[src/rtl/mips_pkg.sv]
// Shared definitions for the MIPS pipeline hazard controller.
// FSM state encoding and forwarding-select constants.
package mips_pkg;

  typedef enum logic [1:0] {
    ST_RUN   = 2'd0,
    ST_MISS  = 2'd1,
    ST_FLUSH = 2'd2
  } hz_state_e;

  localparam logic [1:0] FWD_RF    = 2'b00;
  localparam logic [1:0] FWD_EXMEM = 2'b10;
  localparam logic [1:0] FWD_MEMWB = 2'b01;

  // EX/MEM beats MEM/WB; register 0 is never forwarded.
  function automatic logic [1:0] fwd_sel(
    input logic       mem_we,
    input logic [4:0] mem_rd,
    input logic       wb_we,
    input logic [4:0] wb_rd,
    input logic [4:0] src
  );
    logic [1:0] sel;
    sel = FWD_RF;
    if (mem_we && mem_rd != 5'd0 && mem_rd == src)
      sel = FWD_EXMEM;
    else if (wb_we && wb_rd != 5'd0 && wb_rd == src)
      sel = FWD_MEMWB;
    return sel;
  endfunction

endpackage

[src/rtl/pipeline_hazard_ctrl_forward_unit.sv]
// forward_unit: combinational EX-stage ALU operand select.
// Ports: EX/MEM and MEM/WB dest/write-enable, ex_rs/ex_rt in; fwd_a/fwd_b out.
module forward_unit
  import mips_pkg::*;
(
  input  logic       mem_reg_write,
  input  logic [4:0] mem_write_reg,
  input  logic       wb_reg_write,
  input  logic [4:0] wb_write_reg,
  input  logic [4:0] ex_rs,
  input  logic [4:0] ex_rt,
  output logic [1:0] fwd_a,
  output logic [1:0] fwd_b
);

  assign fwd_a = fwd_sel(mem_reg_write, mem_write_reg,
                         wb_reg_write, wb_write_reg, ex_rs);
  assign fwd_b = fwd_sel(mem_reg_write, mem_write_reg,
                         wb_reg_write, wb_write_reg, ex_rt);

endmodule

[src/rtl/pipeline_hazard_ctrl.sv]
// Hazard/sequencing controller: load-use stall, branch flush, fetch-miss
// freeze, forwarding. Ports: hazard inputs from ID/EX/MEM/WB; stage enables,
// flushes, pc_src, fwd_a/b, miss_timeout, state_o out. HAZARD_PERF_CNT_EN
// adds cnt_load_stall, cnt_branch_flush, cnt_miss_cycles.
module pipeline_hazard_ctrl
  import mips_pkg::*;
#(
  parameter int MISS_TIMEOUT = 64,
  parameter int CNT_W        = 32
) (
  input  logic             clk,
  input  logic             rst_n,
  input  logic             hit,
  input  logic [4:0]       id_rs,
  input  logic [4:0]       id_rt,
  input  logic             id_uses_rt,
  input  logic             ex_mem_read,
  input  logic             ex_reg_write,
  input  logic [4:0]       ex_rs,
  input  logic [4:0]       ex_rt,
  input  logic [4:0]       ex_write_reg,
  input  logic             mem_branch,
  input  logic             mem_zero,
  input  logic             mem_reg_write,
  input  logic [4:0]       mem_write_reg,
  input  logic [4:0]       wb_write_reg,
  input  logic             wb_reg_write,
  output logic             pc_write,
  output logic             if_id_write,
  output logic             id_ex_write,
  output logic             ex_mem_write,
  output logic             mem_wb_write,
  output logic             if_id_flush,
  output logic             id_ex_flush,
  output logic             ex_mem_flush,
  output logic             pc_src,
  output logic [1:0]       fwd_a,
  output logic [1:0]       fwd_b,
  output logic             miss_timeout,
`ifdef HAZARD_PERF_CNT_EN
  output logic [CNT_W-1:0] cnt_load_stall,
  output logic [CNT_W-1:0] cnt_branch_flush,
  output logic [CNT_W-1:0] cnt_miss_cycles,
`endif
  output logic [1:0]       state_o
);

  localparam int MCW = $clog2(MISS_TIMEOUT + 1);
  localparam logic [MCW-1:0] LIM = MCW'(MISS_TIMEOUT);

  hz_state_e      r_state;
  hz_state_e      w_next;
  logic [MCW-1:0] r_miss_cnt;
  logic [MCW-1:0] w_cnt_inc;
  logic           r_timeout;
  logic           w_branch;
  logic           w_load_use;
  logic           w_ld_stall;
  logic           w_miss_cyc;
  logic           w_unused;

  // ex_reg_write is not needed: a load always writes its destination.
  assign w_unused = ex_reg_write;

  assign w_branch = mem_branch & mem_zero;
  assign w_load_use = ex_mem_read && ex_write_reg != 5'd0 &&
                      (ex_write_reg == id_rs ||
                       (id_uses_rt && ex_write_reg == id_rt));

  always_comb begin
    pc_write     = 1'b1;
    if_id_write  = 1'b1;
    id_ex_write  = 1'b1;
    ex_mem_write = 1'b1;
    mem_wb_write = 1'b1;
    if_id_flush  = 1'b0;
    id_ex_flush  = 1'b0;
    ex_mem_flush = 1'b0;
    pc_src       = 1'b0;
    w_ld_stall   = 1'b0;
    w_next       = r_state;
    if (w_branch) begin
      pc_src       = 1'b1;
      if_id_flush  = 1'b1;
      id_ex_flush  = 1'b1;
      ex_mem_flush = 1'b1;
      w_next       = ST_FLUSH;
    end else begin
      case (r_state)
        ST_FLUSH: begin
          // squash the fetch issued during the redirect
          if_id_flush = 1'b1;
          w_next      = hit ? ST_RUN : ST_MISS;
        end
        default: begin
          if (!hit) begin
            pc_write     = 1'b0;
            if_id_write  = 1'b0;
            id_ex_write  = 1'b0;
            ex_mem_write = 1'b0;
            mem_wb_write = 1'b0;
            w_next       = ST_MISS;
          end else begin
            // resuming from MISS re-checks the frozen ID instruction
            w_next = ST_RUN;
            if (w_load_use) begin
              pc_write    = 1'b0;
              if_id_write = 1'b0;
              id_ex_flush = 1'b1;
              w_ld_stall  = 1'b1;
            end
          end
        end
      endcase
    end
  end

  assign w_miss_cyc = (r_state == ST_MISS);
  assign w_cnt_inc  = (r_miss_cnt == LIM) ? LIM : r_miss_cnt + MCW'(1);

  always_ff @(posedge clk or negedge rst_n) begin
    if (!rst_n) begin
      r_state    <= ST_RUN;
      r_miss_cnt <= '0;
      r_timeout  <= 1'b0;
    end else begin
      r_state <= w_next;
      if (w_miss_cyc && !hit && !w_branch) begin
        r_miss_cnt <= w_cnt_inc;
        if (w_cnt_inc == LIM)
          r_timeout <= 1'b1;
      end else begin
        r_miss_cnt <= '0;
      end
    end
  end

`ifdef HAZARD_PERF_CNT_EN
  always_ff @(posedge clk or negedge rst_n) begin
    if (!rst_n) begin
      cnt_load_stall   <= '0;
      cnt_branch_flush <= '0;
      cnt_miss_cycles  <= '0;
    end else begin
      if (w_ld_stall)
        cnt_load_stall <= cnt_load_stall + CNT_W'(1);
      if (w_branch)
        cnt_branch_flush <= cnt_branch_flush + CNT_W'(1);
      if (w_miss_cyc)
        cnt_miss_cycles <= cnt_miss_cycles + CNT_W'(1);
    end
  end
`endif

  assign miss_timeout = r_timeout;
  assign state_o      = r_state;

  forward_unit u_fwd (
    .mem_reg_write (mem_reg_write),
    .mem_write_reg (mem_write_reg),
    .wb_reg_write  (wb_reg_write),
    .wb_write_reg  (wb_write_reg),
    .ex_rs         (ex_rs),
    .ex_rt         (ex_rt),
    .fwd_a         (fwd_a),
    .fwd_b         (fwd_b)
  );

endmodule

[config.mk]
export PLATFORM = ihp-sg13g2
export DESIGN_NAME = pipeline_hazard_ctrl
export DESIGN_NICKNAME = d
export VERILOG_FILES = /design/src/rtl/mips_pkg.sv /design/src/rtl/pipeline_hazard_ctrl_forward_unit.sv /design/src/rtl/pipeline_hazard_ctrl.sv
export SDC_FILE = /design/constraint.sdc
export NUM_CORES = 1
export LEC_CHECK = 0
export BUFFER_PORTS_ARGS = -buffer_cell sg13g2_buf_2
export CORE_MARGIN = 20
export CORE_UTILIZATION = 30
export DETAILED_ROUTE_END_ITERATION = 16
export PLACE_DENSITY_LB_ADDON = 0.25
export RECOVER_POWER = 50
export SLEW_MARGIN = 10
export SYNTH_ARGS = -nofsm -noshare
export SYNTH_HDL_FRONTEND = slang
export SYNTH_SLANG_ARGS = --single-unit
[constraint.sdc]
create_clock -name clk -period 2.4 [get_ports clk]
set_input_delay 0.48 -clock clk [delete_from_list [all_inputs] [get_ports clk]]
set_output_delay 0.48 -clock clk [all_outputs]
set_load 0.01 [all_outputs]
Word level (Yosys, flattened, before mapping)
Cells that the tools add are included.

Add/subtract/negate cells: 1. Equality and inequality tests: 10. Mux-type cells: 22. Bitwise gates (word level): 1. Reductions and logical operators: 18.

Operator list (number): == test 5 bit (6); 2-to-1 mux 1 bit (17); nonzero test 5 bit (3); == test 7 bit, second input constant (2); 2-to-1 mux 7 bit (2); logical AND 1 bit (11); adder 7 x 1 -> 7 bit, second input constant (1); 2-to-1 mux 2 bit (3); == test 2 x 1 -> 1 bit, second input constant (1); == test 2 bit, second input constant (1); logical NOT 1 bit (2); AND reduction 2 bit (1); bitwise AND 1 bit (1); logical OR 1 bit (1).

Flip-flop bits (word level): 10. Input port bits: 45. Output and inout port bits: 16.

Longest topological paths before layout
Gate-level depths: netlist (run 1).

Depth after elaboration: 8. Depth in mapped cells: 6.

Cells and area by module
A second synthesis (run 1) with hierarchy kept.

Cells, all modules: 103. Area total of the unflattened synthesis: 1538.6 um2.

By module, submodules not included: pipeline_hazard_ctrl (instances 1, cells an instance 69, area each 1106.8 um2, seq. area each 489.9 um2); forward_unit (instances 1, cells an instance 34, area each 431.8 um2, seq. area each 0.0 um2).

Worst setup path after synthesis (run 1)
Ideal clock, no wire load.

Path kind: input port to output port. Start point: input id_rt[3]. End point: output pc_write. Arrival: 1158 ps. Data required time: 1920 ps. Slack: 762 ps. Stages: 6. Path buffers: 1. Cell sequence: xor2_1 nor4_2 nand3_1 a21o_1 a21o_1 buf_1.

Cells in the longest elaborated chain, start to end: 8.

Ends and longest elaborated chain: start, declared (RTL line pipeline_hazard_ctrl.sv:15) `input logic [4:0] id_rt,`; == test 5 bit (RTL line pipeline_hazard_ctrl.sv:68) `(id_uses_rt && ex_write_reg == id_rt));`; logical AND 1 bit (RTL line pipeline_hazard_ctrl.sv:68); logical OR 1 bit (RTL line pipeline_hazard_ctrl.sv:67) `(ex_write_reg == id_rs ||`; logical AND 1 bit (RTL line pipeline_hazard_ctrl.sv:66) `assign w_load_use = ex_mem_read && ex_write_reg != 5'd0 &&`; 2-to-1 mux 1 bit (4 in series); end, declared (RTL line pipeline_hazard_ctrl.sv:28) `output logic pc_write,`.

Every way passes these cells.

Final worst setup path (run 1)
Start point: input mem_write_reg[0]. End point: output fwd_b[0].

Cells in the longest elaborated chain, start to end: 4. Elaborated cells between the ends (all ways): 5. Classes of those cells: 1 x eq/ne; 1 x mux; 3 x reduce/logical.

Ends and longest elaborated chain: start, declared (RTL line pipeline_hazard_ctrl.sv:25) `input logic [4:0] mem_write_reg,`; nonzero test 5 bit (RTL line mips_pkg.sv:25) `if (mem_we && mem_rd != 5'd0 && mem_rd == src)`; logical AND 1 bit (RTL line mips_pkg.sv:25); logical AND 1 bit * (RTL line mips_pkg.sv:25); 2-to-1 mux 2 bit * (RTL line mips_pkg.sv:25); end, declared (RTL line pipeline_hazard_ctrl.sv:38) `output logic [1:0] fwd_b,`.

Mark *: on every way between the ends. The rest lies on a longest branch, timed or not.

==> impl_results.md, run 1 <==
* Run status: complete, no violations
* Initial Util at between 30% and 40%
* Root Buffer: buf_4
* Routed wl Metal4 at 9 um
* CTS tree: built
* Die ar. at 12400 um^2
* # hold bufs at CTS at 0
* Post-DP HPWL at 3.62 mm
* Core area at 4830 um^2
* Setup violations, final at 0
* RSZ-0062 raised after global routing: no
* Max-fanout violation count at 0
* Crit path DAT at 1.30 ns
* # H-tree levels at 1
* Clock skew at 0.000944 ns
* Worst path cell trace: buf_2 > or4_1 > o21ai_1 > nor4_1 > nor4_1 > buf_2
* CP max stage cell: or4_1
* DR vias/cell at 5.21
* Setup bufs post-CTS at 0
* Synth Net Count at 147
* NumNets Final at roughly 210
* Library cells used by synthesis at 21
* Min Tclk post-route at between 1.5 and 2 ns
* Slowest stage delay, CP at 0.20 ns
* Skew-Pair Late Insertion Delay at around 0.16 ns
* Largest net degree at the start of global routing at 9
* Final period utilization at 74.0%
* CP Class: in -> out
* Routed wire length at slightly above 4 mm
* Placed cell area at 2040 um^2
* GR Util All Layers at 4.53%
* Worst Tran Pin Value at 0.312 ns
* Critical Path RT at approximately 1.9 ns
* P&R area growth vs syn at 35.1%
* Slew Viols, Final at 0
* Fin cells at 160
* DRT iter0 DRCs at 40
* Placed insts at between 150 and 200
* Gpl congestion at ~0.6
* Metal2 Wirelength at 2.30 mm
* 1st-pass router iterations at 3
* Clock sink total at 10
* Seq cells post-synth at 10
* CTS max path bufs at 2
* Leak at ~180 nW
* Initial antenna violation count at 0
* Dpl ws at 0.621 ns
* Routed len/inst at 25.2 um
* Seq/Total Area, Yosys at 32.0%
* Peak VDD IR at 797 uV
* Fraction of layout cells with a size suffix above 1 at between 30% and 40%
* CP max FO at 3
* YS warnings at 1
* First-pass GRT wire length at 6.06 mm
* Worst rel slew slack at 87.6%
* Cell area after synthesis at about 1500 um^2
* Max cap viols at 0
* Syn Inst Count at 102
* Num tapcells at 0
* Critical Path Source Type: primary input
* Inserted Clock Buffers at 3
* GR Overflow Total at 0
* Via count at 834
* Std-Cell Rows at 18
* # IOs at 61
* Cell Pwr Density at 188 nW/um^2
* Post-route cell area at 2070 um^2
* PnR worst setup slack at around 0.62 ns
* Number of port buffers at between 50 and 60
* Post-DRT Antenna Nets at 0
* Die Y at 111 um
* Setup TNS Final at 0 ns
* Crit path capture type: output pin
* DRC Markers at 0
* Die Wd at 111 um
* Hold Violations, Final at 0
* Hold Crit Class: reg -> reg
* Metal3 Wirelength at 1.72 mm
* Fmax at 563 MHz
* Register clock-pin slew on the reported worst setup and hold paths at 0.04 ns
* Resize count post-CTS at 0
* Vias in the first global route at 909
* Ant. Diodes at 0
* Fill cells at 303
* Mean Syn Cell Area at roughly 15 um^2
## area by class of cell
cell class	instances	area (um^2)	share of cell area, %
inverters	4	21.8	1.05
repair buffers	60	533	25.7
multi-input cells	83	983	47.5
flip-flops and latches	10	490	23.6
clock buffers	3	43.5	2.10
## cell usage after synthesis
cell type	instances	area [um^2]
a21o_1	2	25.4
a22oi_1	1	10.8
and2_1	1	9.07
buf_1	4	29.0
buf_2	1	9.07
dfrbpq_1	10	490
inv_1	4	21.8
nand2_1	5	36.3
nand2b_1	1	9.07
nand3_1	5	45.4
nand3b_1	1	12.7
nor2_1	10	72.6
nor2b_1	1	9.07
nor3_1	3	27.2
nor4_1	5	54.4
nor4_2	1	21.8
o21ai_1	5	45.4
or2_1	1	9.07
or4_1	5	72.6
xnor2_1	14	203
xor2_1	22	319
## state kept, by name, indices dropped and copies added (netlist names)
register and cells:
r_miss_cnt 7, state_o 2, miss_timeout 1
## critical path: cells and delay by family
| family | cells | cell delay (ns) |
|---|---|---|
| compound gates | 1 | 0.12 |
| buf+inv | 2 | 0.21 |
| simple gates | 3 | 0.48 |
## power by group
part	switching (mW)	total, mW	internal, mW
clock network	0.0321	0.0780	0.0457
logic	0.0395	0.0853	0.0459
registers	0.00140	0.227	0.225
total	0.0730	0.390	0.317
## cells by family after synthesis
| group | synth area share, % |
|---|---|
| AO/OA/AOI/OAI | 5.32 |
| XOR/XNOR | 34.1 |
| buffers and inverters | 3.91 |
| flip-flops | 32.0 |
| AND/OR/NAND/NOR | 24.7 |
## cell usage in the layout (no fill, tap or decap), drive strengths merged, types with 2 or more instances in the layout
cell type and instances:
a21o 2, buf 63, dfrbpq 10, inv 4, nand2 5, nand3 5, nor2 10, nor3 3
nor4 6, o21ai 5, or4 5, xnor2 14, xor2 22
## per-layer routing
metal,share of wire [%],up-vias,GRT usage [%]
Metal1,-,463,-
Metal2,57,367,11.7
Metal3,43,4,7.01
Metal4,0.22,0,0
Metal5,0,-,0
## metrics by stage
| stage | total power [mW] | util (%) | hold slack [ns] |
|---|---|---|---|
| floorplan | 0.267 | - | 0.272 |
| global placement | 0.313 | 42.2 | 0.270 |
| detailed placement | 0.315 | 42.2 | 0.277 |
| CTS | 0.394 | 43.1 | 0.289 |
| global route | 0.406 | 42.9 | 0.307 |
| finish | 0.390 | 42.9 | 0.282 |
## worst paths after layout
kind | startpoint | end | slack [ns] | cells after the start
min in group asynchronous | rst_n | miss_timeout | 0.56 | 1
max in group asynchronous | rst_n | r_miss_cnt[3] | 1.60 | 2
hold / removal | miss_timeout | miss_timeout | 0.28 | 2
hold reg to reg | miss_timeout | miss_timeout | 0.28 | 2
setup reg to reg | r_miss_cnt[0] | miss_timeout | 1.44 | 5
setup / recovery | mem_write_reg[0] | fwd_b[0] | 0.62 | 6
No activity file was read; power rests on OpenSTA's default activity.
==> run 2: changes to the inputs <==
Clock period 2.4 ns to 1.7 ns, I/O delays scaled along.
==> run 2 against run 1 <==
Compared with the run above:
- critical path depth rose by 1
- flip-flop and latch count did not move
- worst setup slack got worse by 0.41 ns
- clock skew rose by 0.0012 ns
- via count rose by 1.7%
- hold slack improved by 0.00060 ns
- critical endpoint is now if_id_write
- register-to-register slack got worse by 0.70 ns
==> impl_results.md, run 2 (same netlist as run 1, synthesis figures left out) <==
* First-pass GRT wire length at 6.29 mm
* Fin cells at 160
* Largest register FFs at 7
* Critical Path Source Type: primary input
* DR vias/cell at 5.30
* Die Y at roughly 110 um
* GR Util All Layers at 4.69%
* Resize count post-CTS at 0
* Peak VDD IR at 1270 uV
* 1st-pass router iterations at 4
* Top Metal Used: Metal4
* CP Class: in -> out
* RSZ-0062 raised after global routing: no
* Setup TNS Final at 0 ns
* Register clock-pin slew on the reported worst setup and hold paths at 0.04 ns
* Fill cells at 316
* Skew-Pair Late Insertion Delay at roughly 0.16 ns
* Via count at roughly 850
* Commonest non-fill, non-tap cell in the layout: buf_2
* NumNets Final at slightly above 200
* Dpl ws at roughly 0.20 ns
* Placed insts at 157
* # H-tree levels at 1
* Setup violations, final at 0
* Initial Util at 31.7%
* Leak at 182 nW
* CTS max path bufs at 2
* Run status: complete, no violations
* DRT iter0 DRCs at 56
* Worst Tran Pin Value at 0.325 ns
* Die ar. at 12400 um^2
* Clock sink total at 10
* Metal2 Wirelength at 2.35 mm
* DRC Markers at 0
* Routed len/inst at around 26 um
* Std-Cell Rows at 18
* Routed wire length at roughly 4.1 mm
* GR Overflow Total at 0
* Post-DRT Antenna Nets at 0
* Area occupied by multi-input gates at 983 um^2
* Max-fanout violation count at 0
* Slew Viols, Final at 0
* # IOs at approximately 60
* Gpl congestion at 0.612
* Final period utilization at 87.6%
* PnR worst setup slack at 0.211 ns
* Worst rel slew slack at 87.0%
* Metal3 Wirelength at 1.71 mm
* Hold Crit Class: reg -> reg
* Cell Pwr Density at roughly 270 nW/um^2
* Num tapcells at 0
* R2r setup slk at 0.74 ns
* Max cap viols at 0
* Min Tclk post-route at 1.49 ns
* # hold bufs at CTS at 0
* Die Wd at 111 um
* Crit path DAT at 1.15 ns
* Crit path capture type: output pin
* Core area at 4830 um^2
* Vias in the first global route at 932
* Fraction of layout cells with a size suffix above 1 at 34.4%
* P&R area growth vs syn at 34.8%
* Initial antenna violation count at 0
* Inserted Clock Buffers at 3
* Register Area at 490 um^2
* Ant. Diodes at 0
* Clock skew at between 0.002 and 0.0025 ns
* Hold Violations, Final at 0
* Post-DP HPWL at 3.72 mm
* Fmax at approximately 670 MHz
* Biggest register: r_miss_cnt
* CTS tree: built
* Critical Path RT at 1.36 ns
* Most frequent cells in the layout: buf_2, xor2_1, xnor2_1, nor2_1, dfrbpq_1
* Number of port buffers at 59
* Final core area utilization at 42.8%
* Setup bufs post-CTS at 0
* Routed wl Metal4 at 64 um
* CP max FO at 3
* Largest net degree at the start of global routing at 9
* Root Buffer: buf_4
run 2: cell count changes in the layout (fill, tap and decap cells not counted):
cell	delta
buf_1	+3
buf_2	-3
run 2: path summary, 6_finish.rpt:
kind                                  from            end  cells after the start
min                           miss_timeout   miss_timeout                      2
max in group asynchronous            rst_n  r_miss_cnt[3]                      2
max reg2reg                  r_miss_cnt[0]   miss_timeout                      5
max                        ex_write_reg[2]    if_id_write                      7
min in group asynchronous            rst_n   miss_timeout                      1
min reg2reg                   miss_timeout   miss_timeout                      2
run 2: worst max-delay path, stage by stage:
cell	delay, ns
buf_2	0.07
xor2_1	0.12
nor4_2	0.15
nand3_1	0.11
a21o_1	0.15
a21o_1	0.13
buf_2	0.09
run 2: power breakdown:
group	total [mW]	internal (mW)	switching (mW)
sequential	0.320	0.318	0.00195
combinational	0.120	0.0639	0.0563
clock	0.111	0.0646	0.0459
total	0.551	0.447	0.104
run 2: layout make-up:
type / instances / share of cell area [%]
clock buffer: 3 / 2.11
inverter: 4 / 1.05
timing repair buffer: 60 / 25.5
sequential: 10 / 23.7
multi-input combinational: 83 / 47.6
run 2: layer usage:
| layer | GRT usage (%) | vias to the layer above |
|---|---|---|
| Metal3 | 7.18 | 11 |
| Metal1 | - | 464 |
| Metal2 | 12.2 | 373 |
| Metal4 | 0.0391 | 0 |
| Metal5 | 0 | - |
run 2: through the flow:
stage / power, mW / hold WS, ns / area [um^2]
floorplan: 0.378 / 0.272 / 1530
finish: 0.551 / 0.282 / 2070
global route: 0.572 / 0.308 / 2070
detailed placement: 0.446 / 0.277 / 2040
global placement: 0.442 / 0.270 / 2040
CTS: 0.556 / 0.288 / 2080
==> run 3: changes to the inputs <==
Settings changed: REMOVE_ABC_BUFFERS from default to 1.
==> run 3 against run 2 <==
Compared with the run above:
- final cell count is the same
- die area is the same
- fmax shrank 1.3%
- combinational power is essentially flat
==> impl_results.md, run 3 (same netlist as run 1, synthesis figures left out) <==
* Run status: complete, no violations
* Std-Cell Rows at 18
* Core area at 4830 um^2
* # hold bufs at CTS at 0
* Die Wd at 111 um
* Clock sink total at 10
* Delay-heaviest family, CP: simple AND/OR/NAND/NOR gates
* Hold Violations, Final at 0
* Via count at 858
* Leak at 182 nW
* Crit path DAT at 1.17 ns
* Routed len/inst at 25.8 um
* Resize count post-CTS at 0
* Critical Path Source Type: primary input
* Routed wire length at 4.13 mm
* Largest net degree at the start of global routing at 9
* CTS tree: built
* DRT iter0 DRCs at 20
* Vias in the first global route at 946
* Ant. Diodes at 0
* Gpl congestion at between 0.6 and 0.7
* Cell Pwr Density at ~270 nW/um^2
* # IOs at 61
* Clock skew at between 0.0003 and 0.0004 ns
* Die Y at between 100 and 150 um
* Hold Crit Class: reg -> reg
* Worst path buffer plus inverter count at 2
* Skew-Pair Late Insertion Delay at 0.16 ns
* Commonest non-fill, non-tap cell in the layout: buf_2
* 1st-pass router iterations at 4
* Worst rel slew slack at 87.2%
* Root Buffer: buf_4
* DR vias/cell at 5.36
* Fraction of layout cells with a size suffix above 1 at 35.0%
* Initial antenna violation count at 0
* Final period utilization at between 80 and 90%
* Most frequent cells in the layout: buf_2, xor2_1, xnor2_1, nor2_1, dfrbpq_1
* Post-DP HPWL at approximately 3.7 mm
* Crit path capture type: output pin
* Final core area utilization at 42.8%
* Number of port buffers at 59
* Fmax at around 660 MHz
* Die ar. at 12400 um^2
* Num tapcells at 0
* GR Overflow Total at 0
* Critical Path RT at about 1.4 ns
* DRC Markers at 0
* CTS max path bufs at 2
* Slowest stage delay, CP at 0.20 ns
* CP Class: in -> out
* Slew Viols, Final at 0
* P&R area growth vs syn at 34.9%
* Worst path cell trace: buf_2 > or4_1 > o21ai_1 > nor4_1 > nor4_1 > buf_2
* # H-tree levels at 1
* Peak VDD IR at 659 uV
* CP max stage cell: or4_1
* Worst Tran Pin Value at 0.320 ns
* RSZ-0062 raised after global routing: no
* Register clock-pin slew on the reported worst setup and hold paths at 0.04 ns
* First-pass GRT wire length at around 6.4 mm
* Setup violations, final at 0
* Biggest register: r_miss_cnt
* Max cap viols at 0
* Initial Util at 31.7%
* CP max FO at 3
* Inserted Clock Buffers at 3
* GR Util All Layers at 4.76%
* NumNets Final at between 200 and 250
* Min Tclk post-route at 1.51 ns
* Setup bufs post-CTS at 0
* Largest register FFs at 7
* Setup TNS Final at 0 ns
* Max-fanout violation count at 0
* Post-DRT Antenna Nets at 0
==> run 3: changes by cell type in the layout (fill, tap and decap cells not counted) <==
cell / previous run / this run
buf_2: 51 / 52
buf_1: 9 / 8
==> run 3: routing by layer <==
metal | part of all wire, % | wire [um] | vias to the layer above | GRT usage, %
Metal3 | 43 | 1770 | 14 | 7.18
Metal5 | 0 | 0 | - | 0
Metal2 | 56 | 2310 | 379 | 12.6
Metal1 | - | - | 465 | -
Metal4 | 1.1 | 44 | 0 | 0
==> run 3: final timing paths <==
path | startpoint | end | slack, ns | cells after the start
worst max-delay path | mem_write_reg[0] | fwd_a[0] | 0.19 | 6
worst min-delay path | miss_timeout | miss_timeout | 0.28 | 2
worst max register to register | r_miss_cnt[0] | miss_timeout | 0.75 | 5
worst min register to register | miss_timeout | miss_timeout | 0.28 | 2
max in group asynchronous | rst_n | r_miss_cnt[3] | 1.03 | 2
min in group asynchronous | rst_n | r_miss_cnt[1] | 0.46 | 1
==> run 3: worst register-to-register path: cells and delay by family (launching register included) <==
family	cells	stage delay [ns]
simple gates	3	0.42
flops	1	0.22
compound gates	2	0.18
==> run 3: power breakdown <==
group / switching (mW) / internal [mW]
combinational: 0.0578 / 0.0642
sequential: 0.00170 / 0.318
clock: 0.0467 / 0.0646
==> run 3: metrics by stage <==
stage	hold WS [ns]	area, um^2	total power, mW	setup WS (ns)	std cells
3_3_place_gp	0.271	2040	0.443	0.231	157
4_1_cts	0.285	2080	0.557	0.220	160
6_report	0.281	2070	0.553	0.192	160
3_5_place_dp	0.274	2040	0.446	0.222	157
5_1_grt	0.307	2070	0.575	0.0912	160
2_1_floorplan	0.272	1500	0.375	0.387	97
==> run 3: area by class of cell <==
cell class                 instances  area (um^2)
clock buffer                       3         43.5
fill                             311         2770
inverter                           4         21.8
multi-input combinational         83          983
sequential                        10          490
timing repair buffer              60          530
